===== config.mk =====
export PLATFORM = ihp-sg13g2
export DESIGN_NAME = cm_response_encoder
export DESIGN_NICKNAME = d
export VERILOG_FILES = /design/src/rtl/cm_response_pkg.sv /design/src/rtl/cm_response_queue.sv /design/src/rtl/cm_response_encoder.sv
export SDC_FILE = /design/constraint.sdc
export NUM_CORES = 1
export LEC_CHECK = 0
export ABC_AREA = 0
export BUFFER_PORTS_ARGS = -buffer_cell sg13g2_buf_1
export CAP_MARGIN = 20
export CORE_ASPECT_RATIO = 1.25
export CORE_MARGIN = 17
export CORE_UTILIZATION = 55
export CTS_CLUSTER_SIZE = 6
export DETAILED_ROUTE_END_ITERATION = 16
export PLACE_DENSITY_LB_ADDON = 0.12
export SLEW_MARGIN = 15
export SYNTH_ARGS = -nofsm -noshare
export SYNTH_HDL_FRONTEND = slang
export SYNTH_SLANG_ARGS = --single-unit

===== constraint.sdc =====
create_clock -name clk -period 2.4 [get_ports clk]
set_input_delay 0.24 -clock clk [delete_from_list [all_inputs] [get_ports clk]]
set_output_delay 0.24 -clock clk [all_outputs]
set_load 0.01 [all_outputs]

===== src/rtl/cm_response_pkg.sv =====
// Shared encodings for the CM response encoder: frame header marker, event kinds, FSM states.
package cm_response_pkg;

    localparam logic [1:0] HDR_MARKER = 2'b11;

    typedef enum logic {
        KIND_NOTIF = 1'b0,
        KIND_ERROR = 1'b1
    } kind_e;

    typedef enum logic [1:0] {
        IDLE      = 2'd0,
        LOAD      = 2'd1,
        SEND_HDR  = 2'd2,
        SEND_STAT = 2'd3
    } state_e;

    // Queue entry: code already zero-extended/truncated to the 5-bit header field.
    typedef struct packed {
        kind_e       kind;
        logic [4:0]  code;
        logic [7:0]  status;
    } entry_t;

    function automatic logic [7:0] make_hdr(input entry_t e);
        return {HDR_MARKER, e.kind, e.code};
    endfunction

endpackage


===== src/rtl/cm_response_queue.sv =====
// Synchronous FIFO of pending response entries; pop data is the head, valid while non-empty.
// Push when full and pop when empty are ignored; simultaneous push/pop keeps the count.
module cm_response_queue #(
    parameter int WIDTH = 14,
    parameter int DEPTH = 4
) (
    input  logic             clk,
    input  logic             rst_n,
    input  logic             push_i,
    input  logic [WIDTH-1:0] push_dat_i,
    input  logic             pop_i,
    output logic [WIDTH-1:0] pop_dat_o,
    output logic             full_o,
    output logic             empty_o
);
    localparam int AW = $clog2(DEPTH);

    logic [WIDTH-1:0] mem_q [DEPTH];
    logic [AW-1:0]    wr_ptr_q;
    logic [AW-1:0]    rd_ptr_q;
    logic [AW:0]      cnt_q;
    logic             do_push;
    logic             do_pop;

    assign full_o    = (cnt_q == (AW+1)'(DEPTH));
    assign empty_o   = (cnt_q == '0);
    assign do_push   = push_i && !full_o;
    assign do_pop    = pop_i && !empty_o;
    assign pop_dat_o = mem_q[rd_ptr_q];

    // DEPTH is a power of two, so the pointers wrap naturally.
    always_ff @(posedge clk or negedge rst_n) begin
        if (!rst_n) begin
            wr_ptr_q <= '0;
            rd_ptr_q <= '0;
            cnt_q    <= '0;
        end else begin
            if (do_push) wr_ptr_q <= AW'(wr_ptr_q + 1'b1);
            if (do_pop)  rd_ptr_q <= AW'(rd_ptr_q + 1'b1);
            case ({do_push, do_pop})
                2'b10:   cnt_q <= cnt_q + 1'b1;
                2'b01:   cnt_q <= cnt_q - 1'b1;
                default: cnt_q <= cnt_q;
            endcase
        end
    end

    always_ff @(posedge clk) begin
        if (do_push) mem_q[wr_ptr_q] <= push_dat_i;
    end

endmodule


===== src/rtl/cm_response_encoder.sv =====
// Queues notification/error events and emits 2-byte frames (header, status) to a TX FIFO; 3/4 cycles strobe to bytes.
// Stalls while Full is high; events arriving with the queue full are dropped (counted when CM_DROP_COUNT_EN is defined).
module cm_response_encoder
    import cm_response_pkg::*;
#(
    parameter int CODE_WIDTH          = 4,
    parameter int CONFIG_STATUS_WIDTH = 8,
    parameter int QUEUE_DEPTH         = 4
) (
    input  logic                           clk,
    input  logic                           rst_n,
    input  logic [CODE_WIDTH-1:0]          Config_Notification,
    input  logic                           Config_Notification_Valid,
    input  logic [CODE_WIDTH-1:0]          Config_Error,
    input  logic                           Error_Valid,
    input  logic [CONFIG_STATUS_WIDTH-1:0] Config_Status,
    input  logic                           Full,
    output logic [7:0]                     TXD_Data,
    output logic                           Write_En,
    output logic                           Busy,
    output logic [7:0]                     Drop_Count
);
    state_e     state_q, state_d;
    entry_t     hold_q;
    entry_t     push_entry;
    entry_t     pop_entry;
    logic [4:0] ntf_code5, err_code5;
    logic [7:0] status8;
    logic       evt_vld;
    logic       q_pop, q_full, q_empty;
    logic       we_q, we_d;
    logic [7:0] txd_q, txd_d;

    if (CODE_WIDTH >= 5) begin : g_code_trunc
        assign ntf_code5 = Config_Notification[4:0];
        assign err_code5 = Config_Error[4:0];
    end else begin : g_code_ext
        assign ntf_code5 = {{(5-CODE_WIDTH){1'b0}}, Config_Notification};
        assign err_code5 = {{(5-CODE_WIDTH){1'b0}}, Config_Error};
    end

    if (CONFIG_STATUS_WIDTH >= 8) begin : g_stat_trunc
        assign status8 = Config_Status[7:0];
    end else begin : g_stat_ext
        assign status8 = {{(8-CONFIG_STATUS_WIDTH){1'b0}}, Config_Status};
    end

    assign evt_vld = Error_Valid || Config_Notification_Valid;

    // An error wins over a same-cycle notification.
    always_comb begin
        push_entry        = '0;
        push_entry.status = status8;
        if (Error_Valid) begin
            push_entry.kind = KIND_ERROR;
            push_entry.code = err_code5;
        end else begin
            push_entry.kind = KIND_NOTIF;
            push_entry.code = ntf_code5;
        end
    end

    cm_response_queue #(
        .WIDTH ($bits(entry_t)),
        .DEPTH (QUEUE_DEPTH)
    ) u_queue (
        .clk        (clk),
        .rst_n      (rst_n),
        .push_i     (evt_vld),
        .push_dat_i (push_entry),
        .pop_i      (q_pop),
        .pop_dat_o  (pop_entry),
        .full_o     (q_full),
        .empty_o    (q_empty)
    );

    always_comb begin
        state_d = state_q;
        q_pop   = 1'b0;
        we_d    = 1'b0;
        txd_d   = txd_q;
        case (state_q)
            IDLE: begin
                if (!q_empty) state_d = LOAD;
            end
            LOAD: begin
                q_pop   = 1'b1;
                state_d = SEND_HDR;
            end
            SEND_HDR: begin
                if (!Full) begin
                    we_d    = 1'b1;
                    txd_d   = make_hdr(hold_q);
                    state_d = SEND_STAT;
                end
            end
            SEND_STAT: begin
                if (!Full) begin
                    we_d    = 1'b1;
                    txd_d   = hold_q.status;
                    state_d = IDLE;
                end
            end
            default: state_d = IDLE;
        endcase
    end

    always_ff @(posedge clk or negedge rst_n) begin
        if (!rst_n) begin
            state_q <= IDLE;
            hold_q  <= '0;
            we_q    <= 1'b0;
            txd_q   <= 8'h00;
        end else begin
            state_q <= state_d;
            we_q    <= we_d;
            txd_q   <= txd_d;
            if (q_pop) hold_q <= pop_entry;
        end
    end

    assign Write_En = we_q;
    assign TXD_Data = txd_q;
    assign Busy     = (state_q != IDLE) || !q_empty;

`ifdef CM_DROP_COUNT_EN
    logic [7:0] drop_q;
    logic [1:0] drops;
    logic [8:0] drop_sum;

    // Up to two drops per cycle: the losing notification plus an event hitting a full queue.
    assign drops    = {1'b0, Error_Valid && Config_Notification_Valid} + {1'b0, evt_vld && q_full};
    assign drop_sum = {1'b0, drop_q} + {7'b0, drops};

    always_ff @(posedge clk or negedge rst_n) begin
        if (!rst_n) drop_q <= 8'h00;
        else        drop_q <= drop_sum[8] ? 8'hFF : drop_sum[7:0];
    end

    assign Drop_Count = drop_q;
`else
    assign Drop_Count = 8'h00;
`endif

endmodule


==> impl_results.md, run 1 <==
- Slowest-stage cell, CP: nand3_1
- Drt wl/cell: 24.74 µm
- Combinational power share: 25.6%
- Peak VDD IR: 4.322 mV
- Synthesized flop and latch total: 83
- CTS Buffer Depth: 2
- CP Data Required Time: 2.62 ns
- Crit path buf inv count: 1
- Slew Limit Fails: 0
- Data arrival, critical path: 1.65 ns
- First-pass GRT wire length: 15.24 mm
- Max stage delay on crit path: 0.40 ns
- Worst slew pin tran: 0.4092 ns
- FP Rows: 32
- Initial Util: 57.08%
- Primary FF master, synth: dfrbpq_1
- Clk network pwr share: 16.3%
- # Taps: 0
- Fin crit share: 59.60%
- Setup crit end kind: flip-flop
- Via density: 5.614
- Crit Path Category: reg2reg
- Multi-input logic area: 0.002439 mm²
- Hold Violations, Final: 0
- Worst-path fanout max: 8
- Seq/Total Area, Yosys: 58.99%
- Crit start category: flip-flop
- Clock-pin slew on the worst setup and hold paths: 0.03 ns
- Cell count after synthesis: 269
- Max-Cap Viols: 0
- Proportion of layout cells with a drive suffix above 1: 6.037%
- Die Ht: 159.2 µm
- Failing checks: max-fanout violations
- WL final: 9.425 mm
- Sw Share: 21.43%
- Area Growth Syn to Fin: 12.82%
- Residual DRC count: 0
- Psw: 0.001154 W
- I/O pin count: 39
- Post-DP HPWL: 7.050 mm
- DR pass1 iterations: 4
- Clock tree from TritonCTS: built
- Fillers: 573
- Status: finished with violations
- Vias in the first global route: 2339
- R2R setup slack: 0.97 ns
- GRT Util Overall: 6.535%
- # hold bufs at CTS: 0
- Pins over their fanout limit: 1
- Sequential share of power: 58.1%
- Leading post-synthesis cells by cell area: dfrbpq_1, mux2_1, mux4_1
- Final Util: 64.39%
- Via count: 2139
- Total congestion overflow: 0
- PD cells: 692.5 mW/mm²
- Max Fclk: 0.6991 GHz
- Die width: 134.1 µm
- Detail Route Antenna Nets: 0
- Internal power: 0.004231 W
- Synth top area share: 58.99%
- Placed Cells incl. Taps: 351
- # H-tree levels: 4
- Most frequent cells in the layout: dfrbpq_1, mux2_1, tiehi, buf_1
- Avg Cell Area, Syn: 25.62 µm²
- Clk Latency, worst-skew pair: 0.33 ns
- Worst slew margin: 83.68%
- Initial antenna violation count: 0
- PortBufs: 30
- RSZ-0062 raised after global routing: no
- Fin Setup TNS: 0 ns
- Iteration-0 DRC Markers: 101
- Min Hold Slack: 0.09720 ns
- Nets: 391
- Antenna cells: 0
- Seq. cell area: 0.004066 mm²
- Final min period: 1.430 ns
- Clock Tree Root: buf_4
- Clock Skew: 0.005440 ns
- Largest net degree at the start of global routing: 17
- Final setup vio count: 0
- Finished Layout Cells: 381
- Cts repair resizes: 0
- Worst Hold Class: in2reg
- CORE AREA: 0.01208 mm²
- Inserted Clock Buffers: 17
- CP cell instances: nor2_2 -> a21oi_2 -> nand3_1 -> buf_1 -> mux2_1
- Pleak: 318.3 nW
- Finished Cell Area: 0.007777 mm²
- Full die area: 0.02135 mm²
- Syn. warnings: 1
- Mapped Area: 0.006893 mm²
- Sink Count: 83
- Family with the most delay on the worst path: simple AND/OR/NAND/NOR gates
- Placed inst area: 0.007314 mm²
- Post-CTS setup buffers: 0
- Final Wtd Congestion: 0.4744
- Leading cell type in the layout, fill and taps excluded: dfrbpq_1
- Cell accounting for the most synthesized area: dfrbpq_1
- Post-synth cell types: 28
==> cell type report <==
type | instances | share of cell area [%]
clock buffers | 17 | 5.040
repair buffers | 49 | 4.596
inverters | 3 | 0.2100
tie cells | 60 | 5.600
flip-flops and latches | 83 | 52.29
clock inverters | 13 | 0.9099
multi-input cells | 156 | 31.36
==> layer usage <==
layer	wire length, µm	GRT usage (%)
Metal2	5258	16.58
Metal3	4122	10.16
Metal4	44	0
Metal5	0	0
==> path summary, 6_finish.rpt <==
check,from,endpoint,cells past startpoint
setup / recovery,u_queue.cnt_q[1],u_queue.mem_q[3][13],5
hold / removal,Full,state_q[0],3
setup reg to reg,u_queue.cnt_q[1],u_queue.mem_q[3][13],5
hold reg to reg,hold_q[4],TXD_Data[4],2
max in group asynchronous,rst_n,TXD_Data[5],3
min in group asynchronous,rst_n,u_queue.cnt_q[2],1
==> metrics by stage <==
| step | setup slack [ns] | power, W |
|---|---|---|
| finish | 0.9696 | 0.005385 |
| global route | 0.8579 | 0.005664 |
| floorplan | 1.460 | 0.004331 |
| detailed placement | 0.8401 | 0.004538 |
| CTS | 0.9399 | 0.005424 |
| global placement | 0.9193 | 0.004512 |
==> synth_stat cells (2+ instances only) <==
library cell and instances:
mux2_1 69, buf_16 3, xnor2_1 3, dfrbpq_1 83, nor3_1 6, inv_1 3
nand3_1 2, mux4_1 13, nor2_1 15, nor2_2 2, buf_4 8, nand2_1 5
a21oi_1 15, nor2b_1 9, nand3b_1 2, buf_2 2, xor2_1 2, o21ai_1 6
buf_1 12
==> worst register-to-register path, stage by stage, from the launching register on <==
cell and delay, ns:
dfrbpq_1 0.27, nor2_2 0.07, a21oi_2 0.16, nand3_1 0.40
buf_1 0.25, mux2_1 0.17
==> power groups by stage <==
| stage | clock network, W | registers [W] | logic [W] |
|---|---|---|---|
| after CTS | 0.000894 | 0.00314 | 0.00139 |
| after floorplan | 0 | 0.00304 | 0.00129 |
| after global placement | 0 | 0.00315 | 0.00136 |
| after detailed placement | 0 | 0.00316 | 0.00138 |
| final | 0.000877 | 0.00313 | 0.00138 |
| after global routing | 0.000953 | 0.00320 | 0.00151 |
==> registers in the layout (all words and copies together) (netlist names) <==
register / count
u_queue.mem_q: 52
hold_q: 13
TXD_Data: 8
u_queue.cnt_q: 3
state_q: 2
u_queue.rd_ptr_q: 2
u_queue.wr_ptr_q: 2
Write_En: 1
==> cell families (layout without fill, tap and decap cells) <==
kind of cell	count (synthesis)	in the layout	share of synthesized area [%]
flops	83	83	58.99
buf+inv	28	82	5.422
mux	82	82	25.35
compound gates	23	23	3.185
other cells	2	60	0.2106
xor+xnor	5	5	1.053
simple gates	46	46	5.791
Note: power is estimated with default switching activity, not from simulation.
==> run 2, diff against run 1 <==
--- a/config.mk
+++ b/config.mk
@@ -5,7 +5,7 @@
 export SDC_FILE = /design/constraint.sdc
 export NUM_CORES = 1
 export LEC_CHECK = 0
-export ABC_AREA = 0
+export ABC_AREA = 1
 export BUFFER_PORTS_ARGS = -buffer_cell sg13g2_buf_1
 export CAP_MARGIN = 20
 export CORE_ASPECT_RATIO = 1.25
==> constraint.sdc (replaced) <==
create_clock -name clk -period 1.36 [get_ports clk]
set_input_delay 0.136 -clock clk [delete_from_list [all_inputs] [get_ports clk]]
set_output_delay 0.136 -clock clk [all_outputs]
set_load 0.01 [all_outputs]
==> run 2 against run 1 <==
Net effect:
- the flow still finishes with violations (max-fanout violations)
- routed wire length rose by 24%
- clock skew fell by 0.0014 ns
- final cell count rose by 51%
- critical path type unchanged
- highest routed layer is now Metal5
==> impl_results.md, run 2 <==
- Sequential share of power: 56.4% (-1.7 points)
- Combinational power share: 27.0% (+1.4 points)
- Area Growth Syn to Fin: 19.09%
- Clock tree from TritonCTS: built
- Status: finished with violations
- Iteration-0 DRC Markers: 163 (+61%)
- Clk Latency, worst-skew pair: 0.33 ns (about the same)
- Most frequent cells in the layout: dfrbpq_1, inv_1, o21ai_1, buf_1, nand2_1
- Avg Cell Area, Syn: 16.17 µm² (-37%)
- Via count: 3093 (+45%)
- Seq/Total Area, Yosys: 57.80% (-1.2 points)
- Finished Cell Area: 0.008377 mm² (+7.7%)
- Proportion of layout cells with a drive suffix above 1: 6.586% (+0.55 points)
- DR WL Metal3: 4.614 mm (+12%)
- Fin crit share: 88.01% (+28 points)
- Peak VDD IR: 9.165 mV (+110%)
- Clock Skew: 0.004029 ns (-0.001411 ns)
- Post-DP HPWL: 8.929 mm (+27%)
- # Taps: 0 (unchanged)
- Largest register FFs: 52 (unchanged)
- GRT Util Overall: 7.603% (+1.1 points)
- Full die area: 0.02168 mm² (+1.6%)
- Hold Violations, Final: 0 (unchanged)
- Synthesized flop and latch total: 83 (unchanged)
- Total congestion overflow: 0 (unchanged)
- Residual DRC count: 0 (unchanged)
- Clk network pwr share: 16.6% (+0.3 points)
- Worst Hold Class: in2async
- Primary FF master, synth: dfrbpq_1
- Max-Cap Viols: 0 (unchanged)
- Synth top area share: 57.80% (-1.2 points)
- Sw Share: 27.29% (+5.9 points)
- Clock-pin slew on the worst setup and hold paths: 0.04 ns (about the same)
- Crit Path Category: reg2reg
- Synth cell count leaders: dfrbpq_1, o21ai_1, inv_1, nand2_1, a21oi_1
- I/O pin count: 39 (unchanged)
- CP Data Required Time: 1.57 ns (-1.05 ns)
- # H-tree levels: 4 (unchanged)
- Final setup vio count: 0 (unchanged)
- Die Ht: 160.4 µm (+0.80%)
- PortBufs: 30 (unchanged)
- Placed inst area: 0.007709 mm² (+5.4%)
- Top reg by flops: u_queue.mem_q
- Pleak: 282.7 nW (-11%)
- Initial antenna violation count: 0 (unchanged)
- Initial Util: 57.69% (+0.62 points)
- Setup crit end kind: flip-flop
- Worst slew margin: 90.61% (+6.9 points)
- Wire length on Metal2: 6.570 mm (+25%)
- Post-synth cell types: 24 (-14%)
- Die width: 135.2 µm (+0.76%)
- Max Fclk: 0.8355 GHz (+20%)
- Mapped Area: 0.007034 mm² (+2.1%)
- Sink Count: 83 (unchanged)
- Routed wl Metal4: 499 µm (+1000%)
- First-pass GRT wire length: 18.42 mm (+21%)
- Fin Setup TNS: 0 ns (unchanged)
- Inserted Clock Buffers: 17 (unchanged)
- WL final: 11.71 mm (+24%)
- Largest net degree at the start of global routing: 17 (unchanged)
- Failing checks: max-fanout violations
- Worst slew pin tran: 0.2355 ns (-0.1736 ns)
- Nets: 587 (+50%)
- Cell with the most instances after synthesis: dfrbpq_1
- Slew Limit Fails: 0 (unchanged)
- Drt wl/cell: 20.29 µm (-18%)
- CTS Buffer Depth: 2 (unchanged)
- Clock Tree Root: buf_4
- Syn. warnings: 1 (unchanged)
- Leading post-synthesis cells by cell area: dfrbpq_1, o21ai_1, nand2_1
- Cell accounting for the most synthesized area: dfrbpq_1
- Data arrival, critical path: 1.40 ns (-0.25 ns)
- Via density: 5.360 (-4.5%)
- Detail Route Antenna Nets: 0 (unchanged)
- Leading cell type in the layout, fill and taps excluded: dfrbpq_1
- Crit start category: flip-flop
- Final min period: 1.197 ns (-0.2334 ns)
- FP Rows: 32 (unchanged)
- Antenna cells: 0 (unchanged)
- PD cells: 1116 mW/mm² (+61%)
- CORE AREA: 0.01219 mm² (+0.96%)
- Vias in the first global route: 2999 (+28%)
- RSZ-0062 raised after global routing: no
- Pins over their fanout limit: 1 (unchanged)
- Internal power: 0.006795 W (+61%)
- Final Wtd Congestion: 0.4845 (+2.1%)
- Worst-path fanout max: 6 (-2)
- DR pass1 iterations: 4 (unchanged)
- Fillers: 604 (+5.4%)
- Psw: 0.002550 W (+120%)
- Cell count after synthesis: 435 (+62%)
[run 2: changes by cell type after synthesis, sizes merged, moves of 10 or more]
cell / before / now
o21ai: 6 / 78
mux2: 69 / 4
inv: 3 / 66
nand2: 6 / 62
a21oi: 16 / 42
nor2: 17 / 37
mux4: 13 / 0
nor2b: 10 / 0
[run 2: cell type report]
| type | instances | area, µm² | area share, % |
|---|---|---|---|
| clock inverter | 13 | 70.76 | 0.8447 |
| multi-input combinational | 254 | 2284 | 27.27 |
| tie | 60 | 435.5 | 5.198 |
| timing repair buffer | 84 | 769.3 | 9.183 |
| inverter | 66 | 359.3 | 4.288 |
| clock buffer | 17 | 391.9 | 4.678 |
| sequential | 83 | 4066 | 48.54 |
[run 2: kinds of logic (layout without fill, tap and decap cells)]
family                 Yosys count  count (layout)  share of synthesized area [%]
multiplexers                     4               4                          1.135
AO/OA/AOI/OAI                  132             132                          17.82
XOR/XNOR                         5               5                          1.032
other                            2              60                         0.2064
AND/OR/NAND/NOR                113             113                          12.41
buffers and inverters           96             180                          9.595
flip-flops                      83              83                          57.80
[run 2: worst max-delay path, cell delays in order (launching register included)]
cell	delay (ns)
dfrbpq_1	0.21
nor2_1	0.19
a21oi_2	0.15
nand3_1	0.09
buf_1	0.14
buf_1	0.16
nor2_1	0.06
a21oi_1	0.08
[run 2: through the flow]
stage / hold slack, ns / power [W] / setup slack, ns / instances / util [%]
after floorplan: 0.2099 / 0.006983 / 0.3807 / 493 / -
after global placement: 0.2786 / 0.007607 / 0.1963 / 534 / 63.23
after detailed placement: 0.2870 / 0.007735 / 0.1226 / 534 / 63.23
after CTS: 0.1044 / 0.009332 / 0.1035 / 573 / 68.23
after global routing: 0.1091 / 0.009896 / 0.02655 / 577 / 68.71
final: 0.1188 / 0.009345 / 0.1631 / 577 / 68.71
[run 2: what timing repair did]
| action | 4_1_cts | 5_1_grt |
|---|---|---|
| endpoints found under the setup margin | 0 | 8 |
| endpoints found under the hold margin | 9 | 0 |
| gates resized for setup | 0 | 1 |
| setup buffers | 0 | 4 |
| hold buffers | 9 | 0 |
[run 2: worst paths after layout]
kind,startpoint,end,slack [ns],depth (start not counted)
worst max-delay path,u_queue.cnt_q[0],u_queue.mem_q[3][8],0.16,7
worst min-delay path,rst_n,hold_q[4],0.12,1
worst max register to register,u_queue.cnt_q[0],u_queue.mem_q[3][8],0.16,7
worst min register to register,u_queue.mem_q[3][11],u_queue.mem_q[3][11],0.29,2
max in group asynchronous,rst_n,Write_En,0.94,2
min in group clk,Config_Error[1],u_queue.mem_q[3][9],0.12,4
[run 2: power by group through the flow]
stage	Combinational (W)	Clock, W	Sequential [W]
CTS	0.00247	0.00159	0.00527
global placement	0.00234	0	0.00527
floorplan	0.00177	0	0.00521
detailed placement	0.00244	0	0.00530
finish	0.00253	0.00155	0.00527
global route	0.00287	0.00168	0.00534
[run 2: routing by layer]
layer	GRT usage, %	share of wire, %	vias up
Metal3	10.96	39	82
Metal1	-	-	1679
Metal5	0	0.19	-
Metal2	19.61	56	1329
Metal4	0.7470	4.3	3
